## src/rtl/gsm_uart_tx.sv

```systemverilog
// gsm_uart_tx: FIFO-buffered UART transmitter for the GSM alert path, 8N1 by default.
// Define GSM_UART_TX_PARITY_EN to insert an even-parity bit after the data (8E1).
module gsm_uart_tx #(
  parameter int unsigned CLK_DIV    = 16,
  parameter int unsigned FIFO_DEPTH = 4
) (
  input  logic       clk,
  input  logic       rst_n,
  input  logic [7:0] tx_data,
  input  logic       tx_valid,
  output logic       tx_ready,
  output logic       uart_txd,
  output logic       busy,
  output logic       overflow
);

  localparam int unsigned PTR_W = $clog2(FIFO_DEPTH);
  localparam int unsigned CNT_W = PTR_W + 1;
  localparam int unsigned DIV_W = $clog2(CLK_DIV);
  localparam logic [CNT_W-1:0] FULL_CNT  = CNT_W'(FIFO_DEPTH);
  localparam logic [DIV_W-1:0] BAUD_LAST = DIV_W'(CLK_DIV - 1);

  typedef enum logic [2:0] {
    IDLE   = 3'd0,
    START  = 3'd1,
    DATA   = 3'd2,
`ifdef GSM_UART_TX_PARITY_EN
    PARITY = 3'd3,
`endif
    STOP   = 3'd4
  } state_t;

  state_t           state;
  logic [7:0]       mem [FIFO_DEPTH];
  logic [PTR_W-1:0] wr_ptr;
  logic [PTR_W-1:0] rd_ptr;
  logic [CNT_W-1:0] count;
  logic [DIV_W-1:0] baud_cnt;
  logic [2:0]       bit_cnt;
  logic [7:0]       shift_q;
`ifdef GSM_UART_TX_PARITY_EN
  logic             parity_q;
`endif

  logic       full;
  logic       push;
  logic       pop;
  logic       baud_last;
  logic [7:0] rd_data;

  // FIFO handshake; a pop happens when the line is free to start a new frame
  always_comb begin
    full      = (count == FULL_CNT);
    push      = tx_valid && !full;
    baud_last = (baud_cnt == BAUD_LAST);
    pop       = (count != '0) && ((state == IDLE) || ((state == STOP) && baud_last));
    rd_data   = mem[rd_ptr];
  end

  assign tx_ready = !full;
  assign busy     = (state != IDLE) || (count != '0);

  always_ff @(posedge clk) begin
    if (push) mem[wr_ptr] <= tx_data;
  end

  // Drop-on-full is judged on the pre-edge occupancy, even if a pop frees a slot
  always_ff @(posedge clk or negedge rst_n) begin
    if (!rst_n) begin
      wr_ptr   <= '0;
      rd_ptr   <= '0;
      count    <= '0;
      overflow <= 1'b0;
    end else begin
      overflow <= tx_valid && full;
      if (push) wr_ptr <= wr_ptr + PTR_W'(1);
      if (pop)  rd_ptr <= rd_ptr + PTR_W'(1);
      case ({push, pop})
        2'b10:   count <= count + CNT_W'(1);
        2'b01:   count <= count - CNT_W'(1);
        default: count <= count;
      endcase
    end
  end

  // Frame sequencer; uart_txd is loaded with the level of the bit being entered
  always_ff @(posedge clk or negedge rst_n) begin
    if (!rst_n) begin
      state    <= IDLE;
      uart_txd <= 1'b1;
      baud_cnt <= '0;
      bit_cnt  <= '0;
      shift_q  <= '0;
`ifdef GSM_UART_TX_PARITY_EN
      parity_q <= 1'b0;
`endif
    end else begin
      baud_cnt <= baud_cnt + DIV_W'(1);
      case (state)
        IDLE: begin
          baud_cnt <= '0;
          uart_txd <= 1'b1;
          if (pop) begin
            shift_q  <= rd_data;
`ifdef GSM_UART_TX_PARITY_EN
            parity_q <= ^rd_data;
`endif
            bit_cnt  <= '0;
            state    <= START;
            uart_txd <= 1'b0;
          end
        end
        START: begin
          if (baud_last) begin
            baud_cnt <= '0;
            state    <= DATA;
            uart_txd <= shift_q[0];
          end
        end
        DATA: begin
          if (baud_last) begin
            baud_cnt <= '0;
            shift_q  <= {1'b0, shift_q[7:1]};
            bit_cnt  <= bit_cnt + 3'd1;
            if (bit_cnt == 3'd7) begin
`ifdef GSM_UART_TX_PARITY_EN
              state    <= PARITY;
              uart_txd <= parity_q;
`else
              state    <= STOP;
              uart_txd <= 1'b1;
`endif
            end else begin
              uart_txd <= shift_q[1];
            end
          end
        end
`ifdef GSM_UART_TX_PARITY_EN
        PARITY: begin
          if (baud_last) begin
            baud_cnt <= '0;
            state    <= STOP;
            uart_txd <= 1'b1;
          end
        end
`endif
        STOP: begin
          if (baud_last) begin
            baud_cnt <= '0;
            if (pop) begin
              shift_q  <= rd_data;
`ifdef GSM_UART_TX_PARITY_EN
              parity_q <= ^rd_data;
`endif
              bit_cnt  <= '0;
              state    <= START;
              uart_txd <= 1'b0;
            end else begin
              state    <= IDLE;
              uart_txd <= 1'b1;
            end
          end
        end
        default: begin
          state    <= IDLE;
          uart_txd <= 1'b1;
          baud_cnt <= '0;
        end
      endcase
    end
  end

endmodule

```

## config.mk

```make
export PLATFORM = ihp-sg13g2
export DESIGN_NAME = gsm_uart_tx
export DESIGN_NICKNAME = d
export VERILOG_FILES = /design/src/rtl/gsm_uart_tx.sv
export SDC_FILE = /design/constraint.sdc
export NUM_CORES = 1
export LEC_CHECK = 0
export BUFFER_PORTS_ARGS = -buffer_cell sg13g2_buf_2
export CAP_MARGIN = 40
export CORE_ASPECT_RATIO = 1.4
export CORE_MARGIN = 20
export CORE_UTILIZATION = 61
export DETAILED_ROUTE_END_ITERATION = 16
export PLACE_DENSITY_LB_ADDON = 0.08
export SLEW_MARGIN = 0
export SYNTH_ARGS = -nofsm -noshare
export SYNTH_HDL_FRONTEND = slang
export SYNTH_SLANG_ARGS = --single-unit
```

## constraint.sdc

```tcl
create_clock -name clk -period 2.3 [get_ports clk]
set_input_delay 0.23 -clock clk [delete_from_list [all_inputs] [get_ports clk]]
set_output_delay 0.23 -clock clk [all_outputs]
set_load 0.005 [all_outputs]
```

==> Flow_metrics.wiki, run 1 <==
{| class="wikitable"
! Metric !! Value
|-
| Wirelength per Cell || 24.24 um
|-
| Number of endpoints with negative hold slack in the final report || 0
|-
| Area share of the largest cell type after synthesis || 56.61%
|-
| Die X || 117.3 um
|-
| Post-layout total power || 4.056 mW
|-
| Sum of negative setup slack || 0 ns
|-
| Worst setup timing slack at the placement stage || 0.6347 ns
|-
| Global placement routability congestion || 0.4694
|-
| Number of cell rows || 27
|-
| DPL Wire Length || 5100 um
|-
| Initial standard-cell utilization of the core || 65.14%
|-
| Post-CTS clock slew at the launch and capture registers of the worst setup and hold paths || 0.03 ns
|-
| Most used flip-flop cell after synthesis || sg13g2_dfrbpq_1
|-
| Amount of wire on Metal4 after detailed routing || 93 um
|-
| Vias in the first global route || 1772
|-
| Minimum period implied by the final worst setup slack || 1.665 ns
|-
| Maximum number of pins on one net before global-route repair || 17
|-
| Final count of negative-setup-slack endpoints || 0
|-
| Sum of Metal3 wire segment lengths after detailed routing || 2664 um
|-
| Worst clock skew || 0.003524 ns
|-
| H-Tree Level Count || 4
|-
| Post-Synthesis Cells || 218
|-
| Data required time of the critical path || 2.51 ns
|-
| RSZ-0062 raised after global routing || false
|-
| Critical path's slowest cell || sg13g2_a221oi_1
|-
| Fin worst setup slack || 0.6351 ns
|-
| Crit path arrival time || 1.88 ns
|-
| Routed Metal2 length || 4200 um
|-
| Pwr Density || 689.5 nW/um^2
|-
| Leakage power || 165.2 nW
|-
| DRC violations left || 0
|-
| Post-layout util || 75.05%
|-
| Maxcap violations || 0
|-
| IO Pins || 15
|-
| Most used standard cells in the synthesized netlist || sg13g2_dfrbpq_1 (59), sg13g2_mux2_1 (48), sg13g2_nor2_1 (13), sg13g2_mux4_1 (8)
|-
| Share of cells above drive strength 1 || 13.24%
|-
| Fmax || 600.6 MHz
|-
| Clock tree from TritonCTS || built
|-
| Starting DRT DRC Count || 70
|-
| Total congestion overflow || 0
|-
| Register-to-Register Setup Slack || 0.64 ns
|-
| Top area cells in the synthesized netlist || sg13g2_dfrbpq_1 (57%), sg13g2_mux2_1 (17%), sg13g2_mux4_1 (6.0%)
|-
| Outcome || complete, but fails checks
|-
| Worst-Skew Late Latency || 0.33 ns
|-
| Number of unique standard cell types used by synthesis || 32
|-
| Die area || 17390 sq um
|-
| Most common cell in the netlist || sg13g2_dfrbpq_1
|-
| Largest vdd supply drop || 0.01746 V
|-
| Critical Path Max Stage Delay || 0.48 ns
|-
| Placed standard-cell area || 5463 sq um
|-
| Worst Max-Slew Pin Slew || 0.5847 ns
|-
| Final Cycle Share || 72.39%
|-
| Class of the worst hold path || primary input to flop
|-
| Violated checks || fanout limit
|-
| Final hold slack || 0.1131 ns
|-
| First-pass detailed-route iteration total || 4
|-
| Relative area change from synthesis to final layout || 15.21%
|-
| Number of resized instances in the post-cts repair step || 0
|-
| Worst setup EP type || flop
|-
| Buf/Inv on CP || 1
|-
| Antenna diode count || 0
|-
| Yosys warning total || 1
|-
| Post-CTS setup buffers || 0
|-
| Total routing resource utilization after global routing || 6.053%
|-
| Slew Viols, Final || 0
|-
| Worst Setup Path Type || flop to flop
|-
| Average instance area after synthesis || 23.42 sq um
|-
| Pins over their fanout limit || 1
|-
| Cell class contributing the biggest share of worst-path delay || simple AND/OR/NAND/NOR gates
|-
| Kind of start point of the critical path || flop
|-
| Die Height || 148.3 um
|-
| Core outline area || 7838 sq um
|-
| Clock tree root driver cell || sg13g2_buf_4
|-
| Number of placed instances with taps included || 265
|-
| CTS Buf Count || 17
|-
| Number of non-filler instances in the completed layout || 287
|-
| Port Buffer Count || 14
|-
| Tapcells inserted || 0
|-
| Library cell occupying the most area in the post-synthesis netlist || sg13g2_dfrbpq_1
|-
| DRT Wirelength || 6958 um
|-
| Wire length of the first global-routing pass || 11250 um
|-
| Initial antenna violation count || 0
|-
| Antenna Nets Post-Route || 0
|-
| Critical Path, Cell by Cell || nand4_1 > a221oi_1 > nor2_2 > buf_1 > mux2_1
|-
| Layout net count || 295
|-
| Worst-path maximum fanout || 6
|-
| Clock buffer depth || 2
|-
| Seq/Total Area, Yosys || 56.61%
|-
| Relative max-transition margin || 76.68%
|-
| Post-synthesis register bit count || 59
|-
| Number of vias per cell after detailed routing || 6.031
|-
| Cts-stage hold buffer count || 0
|-
| Vias || 1731
|-
| Netlist area before placement || 5106 sq um
|-
| Number of clock sinks || 59
|-
| Total non-filler cell area in the finished layout || 5882 sq um
|}
cell type report:
cell class	count	area [sq um]
inverter	7	38.10
timing repair buffer	25	206.8
fill	305	1956
clock buffer	17	391.9
sequential	59	2890
multi-input combinational	142	2096
tie	32	232.2
clock inverter	5	27.22
logic make-up (layout without fill, tap and decap cells):
| kind of cell | Yosys count | in the layout | synth area share [%] |
|---|---|---|---|
| AO/OA/AOI/OAI | 21 | 21 | 4.441 |
| XOR/XNOR | 9 | 9 | 2.559 |
| buffers and inverters | 16 | 54 | 2.203 |
| flip-flops | 59 | 59 | 56.61 |
| multiplexers | 59 | 59 | 24.20 |
| other | 1 | 32 | 0.1421 |
| AND/OR/NAND/NOR | 53 | 53 | 9.844 |
layer usage:
layer	global-route usage, %	part of all wire, %
Metal2	16.69	60
Metal3	8.621	38
Metal4	0	1.3
Metal5	0	0
path summary, 6_finish.rpt:
kind | from | to | cells past startpoint
hold reg to reg | uart_txd | uart_txd | 2
max in group asynchronous | rst_n | bit_cnt[1] | 3
setup reg to reg | baud_cnt[0] | shift_q[6] | 5
setup / recovery | baud_cnt[0] | shift_q[6] | 5
min in group asynchronous | rst_n | wr_ptr[1] | 1
hold / removal | tx_data[2] | mem[3][2] | 2
state kept, by name (all words and copies together), names as in the netlist:
name / cells
baud_cnt: 4
bit_cnt: 3
count: 3
mem: 32
overflow: 1
rd_ptr: 2
shift_q: 8
state: 3
uart_txd: 1
wr_ptr: 2
where the power goes:
part,switching [mW],internal [mW]
registers,0.195,2.03
clock network,0.286,0.529
logic,0.357,0.659
total,0.838,3.22
worst reg2reg max path, delay by kind of cell, from the launching register on:
family | cells | stage delay [ns]
buffers and inverters | 1 | 0.16
DFF | 1 | 0.24
and+or+nand+nor | 2 | 0.52
AOI/OAI and AO/OA | 1 | 0.48
muxes | 1 | 0.15
cells in the final DEF, fill, tap and decap left out, types with 2 or more instances in the layout:
| master | netlist | layout |
|---|---|---|
| sg13g2_nor3_2 | 2 | 2 |
| sg13g2_nor4_1 | 2 | 2 |
| sg13g2_mux2_1 | 48 | 48 |
| sg13g2_dfrbpq_1 | 59 | 59 |
| sg13g2_nand3_1 | 5 | 5 |
| sg13g2_mux2_2 | 3 | 3 |
| sg13g2_nor3_1 | 2 | 2 |
| sg13g2_buf_8 | 0 | 16 |
| sg13g2_tiehi | 1 | 32 |
| sg13g2_and2_1 | 3 | 3 |
| sg13g2_a21oi_1 | 5 | 5 |
| sg13g2_nand2_1 | 6 | 6 |
| sg13g2_nand4_1 | 2 | 2 |
| sg13g2_nor2_1 | 13 | 13 |
| sg13g2_xor2_1 | 4 | 4 |
| sg13g2_buf_1 | 7 | 11 |
| sg13g2_nand2b_1 | 3 | 3 |
| sg13g2_or2_1 | 2 | 2 |
| sg13g2_o21ai_1 | 6 | 6 |
| sg13g2_a221oi_1 | 2 | 2 |
| sg13g2_inv_1 | 7 | 12 |
| sg13g2_a21o_1 | 6 | 6 |
| sg13g2_nand3b_1 | 5 | 5 |
| sg13g2_buf_2 | 1 | 14 |
| sg13g2_mux4_1 | 8 | 8 |
| sg13g2_xnor2_1 | 5 | 5 |
| sg13g2_a22oi_1 | 2 | 2 |
| sg13g2_nor2b_1 | 4 | 4 |
Note: power is estimated with default switching activity, not from simulation.
==> run 2: changes to the inputs <==
--- a/config.mk
+++ b/config.mk
@@ -9,7 +9,7 @@
 export CAP_MARGIN = 40
 export CORE_ASPECT_RATIO = 1.4
 export CORE_MARGIN = 20
-export CORE_UTILIZATION = 61
+export CORE_UTILIZATION = 60
 export DETAILED_ROUTE_END_ITERATION = 16
 export PLACE_DENSITY_LB_ADDON = 0.08
 export SLEW_MARGIN = 0
==> constraint.sdc (replaced) <==
create_clock -name clk -period 1.56 [get_ports clk]
set_input_delay 0.156 -clock clk [delete_from_list [all_inputs] [get_ports clk]]
set_output_delay 0.156 -clock clk [all_outputs]
set_load 0.005 [all_outputs]
==> run 2 against run 1 <==
Compared with the run above: the run still ends with fanout limit unresolved; clock skew is 0.0016 ns higher; total power is 49% higher; via count is 2.5% higher; largest power group unchanged.
==> Flow_metrics.wiki, run 2 (synthesized netlist as in run 1, its figures left out) <==
{| class="wikitable"
! Metric !! Value
|-
| Die Height || 149.2 um
|-
| Relative area change from synthesis to final layout || 16.20%
|-
| Minimum period implied by the final worst setup slack || 1.415 ns
|-
| Clock buffer depth || 2
|-
| Leakage power || 181.2 nW
|-
| Most frequent cells in the layout || sg13g2_dfrbpq_1 (59), sg13g2_mux2_1 (48), sg13g2_tiehi (32)
|-
| Worst-Skew Late Latency || 0.33 ns
|-
| Global placement routability congestion || 0.4693
|-
| Layout net count || 300
|-
| DRT Wirelength || 7033 um
|-
| Fmax || 706.8 MHz
|-
| Number of endpoints with negative hold slack in the final report || 0
|-
| Cts-stage hold buffer count || 0
|-
| Starting DRT DRC Count || 65
|-
| Total congestion overflow || 0
|-
| Number of vias per cell after detailed routing || 6.075
|-
| Number of resized instances in the post-cts repair step || 0
|-
| Die area || 17590 sq um
|-
| Core outline area || 8230 sq um
|-
| Relative max-transition margin || 79.47%
|-
| Worst setup EP type || flop
|-
| Initial antenna violation count || 0
|-
| Number of cell rows || 28
|-
| Share of cells above drive strength 1 || 13.70%
|-
| H-Tree Level Count || 4
|-
| Worst clock skew || 0.005102 ns
|-
| Total non-filler cell area in the finished layout || 5933 sq um
|-
| Vias in the first global route || 1866
|-
| Worst Max-Slew Pin Slew || 0.5147 ns
|-
| Kind of start point of the critical path || flop
|-
| Worst-path maximum fanout || 8
|-
| Final Cycle Share || 90.70%
|-
| Antenna Nets Post-Route || 0
|-
| Port Buffer Count || 14
|-
| First-pass detailed-route iteration total || 4
|-
| Wire length of the first global-routing pass || 11350 um
|-
| Largest vdd supply drop || 0.006845 V
|-
| Number of flip-flops under the largest register name || 32
|-
| Maximum number of pins on one net before global-route repair || 17
|-
| Post-CTS clock slew at the launch and capture registers of the worst setup and hold paths || 0.03 ns
|-
| Register ranked first by flip-flop count || mem
|-
| Registers with the most flip-flops || mem x32, shift_q x8, baud_cnt x4
|-
| Vias || 1774
|-
| Violated checks || fanout limit
|-
| Initial standard-cell utilization of the core || 62.04%
|-
| Clock tree from TritonCTS || built
|-
| Total routing resource utilization after global routing || 6.049%
|-
| Number of clock sinks || 59
|-
| Wirelength per Cell || 24.09 um
|-
| Number of non-filler instances in the completed layout || 292
|-
| CTS Buf Count || 17
|-
| DPL Wire Length || 5072 um
|-
| Worst Setup Path Type || flop to flop
|-
| Tapcells inserted || 0
|-
| Placed standard-cell area || 5499 sq um
|-
| Final hold slack || 0.03636 ns
|-
| Maxcap violations || 0
|-
| Pwr Density || 1016 nW/um^2
|-
| Data required time of the critical path || 1.77 ns
|-
| Antenna diode count || 0
|-
| Sum of negative setup slack || 0 ns
|-
| Outcome || complete, but fails checks
|-
| DRC violations left || 0
|-
| Crit path arrival time || 1.63 ns
|-
| Die X || 118.0 um
|-
| Slew Viols, Final || 0
|-
| Number of placed instances with taps included || 269
|-
| IO Pins || 15
|-
| Final count of negative-setup-slack endpoints || 0
|-
| Class of the worst hold path || primary input to async pin
|-
| Most common cell after layout, fill and taps aside || sg13g2_dfrbpq_1
|-
| Clock tree root driver cell || sg13g2_buf_4
|-
| Pins over their fanout limit || 1
|-
| Post-layout total power || 6.026 mW
|}
## run 2: layout make-up
cell class                 instances  area (sq um)
tie                               32         232.2
multi-input combinational        142          2096
sequential                        59          2890
fill                             371          2297
inverter                           7         38.10
clock inverter                     5         27.22
timing repair buffer              30         257.6
clock buffer                      17         391.9
## run 2: metrics by stage
stage               worst slack (ns)  util (%)
floorplan                     0.3652         -
global placement              0.1764     66.82
detailed placement            0.1287     66.82
CTS                           0.1110     71.91
global route                -0.01324     72.09
finish                        0.1451     72.09
## run 2: worst paths after layout
path                            start     endpoint  slack, ns  cells after the start
setup / recovery             count[0]    mem[2][0]       0.15                      4
hold / removal                  rst_n  baud_cnt[2]       0.04                      1
setup reg to reg             count[0]    mem[2][0]       0.15                      4
hold reg to reg            shift_q[7]   shift_q[7]       0.31                      1
max in group asynchronous       rst_n   shift_q[1]       1.21                      2
min in group clk           tx_data[7]    mem[3][7]       0.04                      2
## run 2: routing by layer
layer | global-route usage [%] | wire length (um) | up-vias
Metal5 | 0 | 0 | -
Metal4 | 0 | 123 | 0
Metal3 | 8.777 | 2839 | 29
Metal2 | 16.49 | 4070 | 792
Metal1 | - | - | 953
## run 2: where the power goes
group	switching, mW	internal, mW	total [mW]
combinational	0.525	0.985	1.51
sequential	0.309	2.99	3.30
clock	0.434	0.781	1.21
## run 2: timing repair
item / CTS / global route
endpoints found under the setup margin: 0 / 8
endpoints found under the hold margin: 0 / 0
setup buffers: 0 / 1
## run 2: worst max-delay path, stage by stage, from the launching register on
cell,delay [ns]
sg13g2_dfrbpq_1,0.24
sg13g2_nor2_1,0.10
sg13g2_a21oi_1,0.23
sg13g2_nand3b_1,0.50
sg13g2_mux2_1,0.23
==> run 3: changes to the inputs <==
--- a/config.mk
+++ b/config.mk
@@ -5,10 +5,10 @@
 export SDC_FILE = /design/constraint.sdc
 export NUM_CORES = 1
 export LEC_CHECK = 0
+export ABC_AREA = 1
 export BUFFER_PORTS_ARGS = -buffer_cell sg13g2_buf_2
 export CAP_MARGIN = 40
 export CORE_ASPECT_RATIO = 1.4
-export CORE_MARGIN = 20
 export CORE_UTILIZATION = 60
 export DETAILED_ROUTE_END_ITERATION = 16
 export PLACE_DENSITY_LB_ADDON = 0.08
==> run 3 against run 2 <==
Compared with the run above: the flow still finishes with violations (fanout limit); worst hold slack better by 0.024 ns; sequential power shrank 15%; utilization is 0.066 points higher; routed wire length up 8.2%; clock power barely moved; synthesized cell count is 50% higher; synthesized area increased by 1.2%; combinational power is 60% lower.
==> Flow_metrics.wiki, run 3 <==
{| class="wikitable"
! Metric !! Value
|-
| Outcome || complete, but fails checks
|-
| Violated checks || fanout limit
|-
| Layout net count || 414
|-
| Most common cell in the netlist || sg13g2_o21ai_1
|-
| Number of flip-flops under the largest register name || 32
|-
| Register area || 2890 sq um
|-
| Class of the worst hold path || primary input to flop
|-
| Crit path arrival time || 1.43 ns
|-
| Path depth of the worst reg2reg path || 7
|-
| Fin worst setup slack || 0.3290 ns
|-
| Worst setup EP type || flop
|-
| Leakage power || 173.9 nW
|-
| H-Tree Level Count || 4
|-
| Wire length of the first global-routing pass || 12910 um
|-
| Sum of Metal3 wire segment lengths after detailed routing || 2842 um
|-
| Antenna Nets Post-Route || 0
|-
| Sum of negative setup slack || 0 ns
|-
| Number of cell rows || 28
|-
| Seq/Total Area, Yosys || 55.93%
|-
| Relative max-transition margin || 87.69%
|-
| Port Buffer Count || 14
|-
| Most frequent cells in the layout || sg13g2_o21ai_1 (69), sg13g2_dfrbpq_1 (59), sg13g2_nand2_1 (58)
|-
| DRT Wirelength || 7609 um
|-
| DRC violations left || 0
|-
| Amount of wire on Metal4 after detailed routing || 255 um
|-
| Library cell occupying the most area in the post-synthesis netlist || sg13g2_dfrbpq_1
|-
| Count of fill cells added during filler insertion || 406
|-
| Relative area change from synthesis to final layout || 14.92%
|-
| Most used standard cells in the synthesized netlist || sg13g2_o21ai_1 (69), sg13g2_dfrbpq_1 (59), sg13g2_nand2_1 (58), sg13g2_inv_1 (46), sg13g2_a21oi_1 (20)
|-
| Number of clock sinks || 59
|-
| Number of unique standard cell types used by synthesis || 23
|-
| Slew Viols, Final || 0
|-
| Routed Metal2 length || 4511 um
|-
| Post-Synthesis Cells || 328
|-
| Registers with the most flip-flops || mem x32, shift_q x8, baud_cnt x4
|-
| Post-synthesis mux area share || 0%
|-
| Vias || 2212
|-
| Area share of the largest cell type after synthesis || 55.93%
|-
| Data required time of the critical path || 1.76 ns
|-
| Pins over their fanout limit || 1
|-
| Worst Max-Slew Pin Slew || 0.3087 ns
|-
| Register ranked first by flip-flop count || mem
|-
| Number of endpoints with negative hold slack in the final report || 0
|-
| Antenna diode count || 0
|-
| Register-to-Register Setup Slack || 0.33 ns
|-
| Fmax || 812.3 MHz
|-
| RSZ-0062 raised after global routing || false
|-
| Total routing resource utilization after global routing || 7.100%
|-
| Maxcap violations || 0
|-
| Worst-path maximum fanout || 8
|-
| Largest vdd supply drop || 0.01027 V
|-
| Placed standard-cell area || 5503 sq um
|-
| Starting DRT DRC Count || 128
|-
| Die X || 113.4 um
|-
| Number of cells on the worst hold path || 3
|-
| Clock tree root driver cell || sg13g2_buf_4
|-
| Global placement routability congestion || 0.4554
|-
| Number of vias per cell after detailed routing || 5.448
|-
| Worst Setup Path Type || flop to flop
|-
| Clock tree from TritonCTS || built
|-
| Tapcells inserted || 0
|-
| Worst clock skew || 0.005859 ns
|-
| Most used flip-flop cell after synthesis || sg13g2_dfrbpq_1
|-
| CTS Buf Count || 17
|-
| Final count of negative-setup-slack endpoints || 0
|-
| Source of the worst hold timing path || tx_data[1]
|-
| Minimum period implied by the final worst setup slack || 1.231 ns
|-
| Post-CTS clock slew at the launch and capture registers of the worst setup and hold paths || 0.03 ns
|-
| Total congestion overflow || 0
|-
| Xor/xnor share of the synthesized area || 1.404%
|-
| Worst-Skew Late Latency || 0.33 ns
|-
| Yosys warning total || 1
|-
| Clock buffer depth || 2
|-
| First-pass detailed-route iteration total || 4
|-
| Vias in the first global route || 2222
|-
| Source of the worst register-to-register timing path || count[0]
|-
| Area fraction in compound gates after synthesis || 15.91%
|-
| Wirelength per Cell || 18.74 um
|-
| Kind of start point of the critical path || flop
|-
| Pwr Density || 777.3 nW/um^2
|-
| Area occupied by multi-input gates || 1802 sq um
|-
| Maximum number of pins on one net before global-route repair || 17
|-
| Worst Hold End || mem[1][1]
|-
| Netlist area before placement || 5167 sq um
|-
| Final Cycle Share || 78.91%
|-
| IO Pins || 15
|-
| Critical path launch point || count[0]
|-
| FF-to-FF End || mem[0][2]
|-
| Core outline area || 8230 sq um
|-
| Number of resized instances in the post-cts repair step || 0
|-
| Initial standard-cell utilization of the core || 62.79%
|-
| Worst setup timing slack at the placement stage || 0.3467 ns
|-
| Dominant combinational cell family by area after synthesis || simple AND/OR/NAND/NOR gates
|-
| Post-synthesis register bit count || 59
|-
| Top area cells in the synthesized netlist || sg13g2_dfrbpq_1 (56%), sg13g2_o21ai_1 (12%), sg13g2_nand2_1 (8.1%)
|-
| Most common cell after layout, fill and taps aside || sg13g2_o21ai_1
|-
| DPL Wire Length || 5908 um
|-
| Die Height || 144.8 um
|-
| Share of cells above drive strength 1 || 12.56%
|-
| Average instance area after synthesis || 15.75 sq um
|-
| Die area || 16430 sq um
|-
| Total non-filler cell area in the finished layout || 5939 sq um
|-
| Simple logic cell fraction of the synthesized area || 17.56%
|-
| Initial antenna violation count || 0
|}
-- run 3: cell count changes in the layout (fill, tap and decap cells not counted), sizes merged, moves of 4 or more --
| cell | change |
|---|---|
| inv | +43 |
| o21ai | +63 |
| nand3 | +12 |
| nand2 | +61 |
| a21o | -6 |
| mux2 | -51 |
| a21oi | +16 |
| buf | +7 |
| mux4 | -8 |
| xor2 | -4 |
| nand3b | -5 |
-- run 3: per-stage QoR --
stage | hold WS [ns] | cells | total power [mW] | utilization, %
after floorplan | 0.2457 | 359 | 3.300 | -
after CTS | 0.05747 | 406 | 4.628 | 72.16
after global placement | 0.2685 | 383 | 3.381 | 66.87
after detailed placement | 0.2809 | 383 | 3.421 | 66.87
after global routing | 0.05382 | 406 | 4.833 | 72.16
final | 0.06011 | 406 | 4.616 | 72.16
-- run 3: critical path, cell delays in order, from the launching register on --
cell             delay [ns]
sg13g2_dfrbpq_1        0.21
sg13g2_nor2_2          0.09
sg13g2_nand2_2         0.06
sg13g2_nand2_2         0.09
sg13g2_inv_2           0.08
sg13g2_nand3_1         0.28
sg13g2_buf_2           0.20
sg13g2_o21ai_1         0.09
-- run 3: cells by family after synthesis --
| family | count (synthesis) |
|---|---|
| AOI/OAI and AO/OA | 90 |
| xor gates and xnor gates | 5 |
| buffers and inverters | 63 |
| DFF | 59 |
| other | 1 |
| and+or+nand+nor | 110 |
-- run 3: worst max-delay path by stage --
stage | slack, ns | depth (start not counted) | endpoint
after global routing | 0.20 | 7 | mem[0][6]
after detailed placement | 0.35 | 7 | mem[0][2]
after global placement | 0.43 | 7 | state[2]
after CTS | 0.34 | 7 | mem[0][2]
after floorplan | 0.61 | 9 | bit_cnt[2]
final | 0.33 | 7 | mem[0][2]
-- run 3: metal layers --
metal / up-vias / part of all wire [%] / global-route usage, %
Metal4: 0 / 3.4 / 0.2225
Metal3: 34 / 37 / 9.926
Metal1: 1227 / - / -
Metal2: 951 / 59 / 19.13
Metal5: - / 0 / 0
-- run 3: layout make-up --
cell class	count	area share [%]
Clock buffer	17	6.599
Timing Repair Buffer	38	5.255
Sequential cell	59	48.67
Multi-Input combinational cell	205	30.34
Clock inverter	5	0.4583
Tie cell	32	3.911
Inverter	50	4.766
-- run 3: repair_timing --
| item | CTS | global route |
|---|---|---|
| hold buffers | 1 | 0 |
| setup buffers | 0 | 0 |
| endpoints found under the hold margin | 1 | 0 |
-- run 3: power breakdown --
group | internal (mW) | total [mW] | switching (mW)
registers | 2.65 | 2.80 | 0.153
logic | 0.244 | 0.609 | 0.365
clock network | 0.780 | 1.21 | 0.426
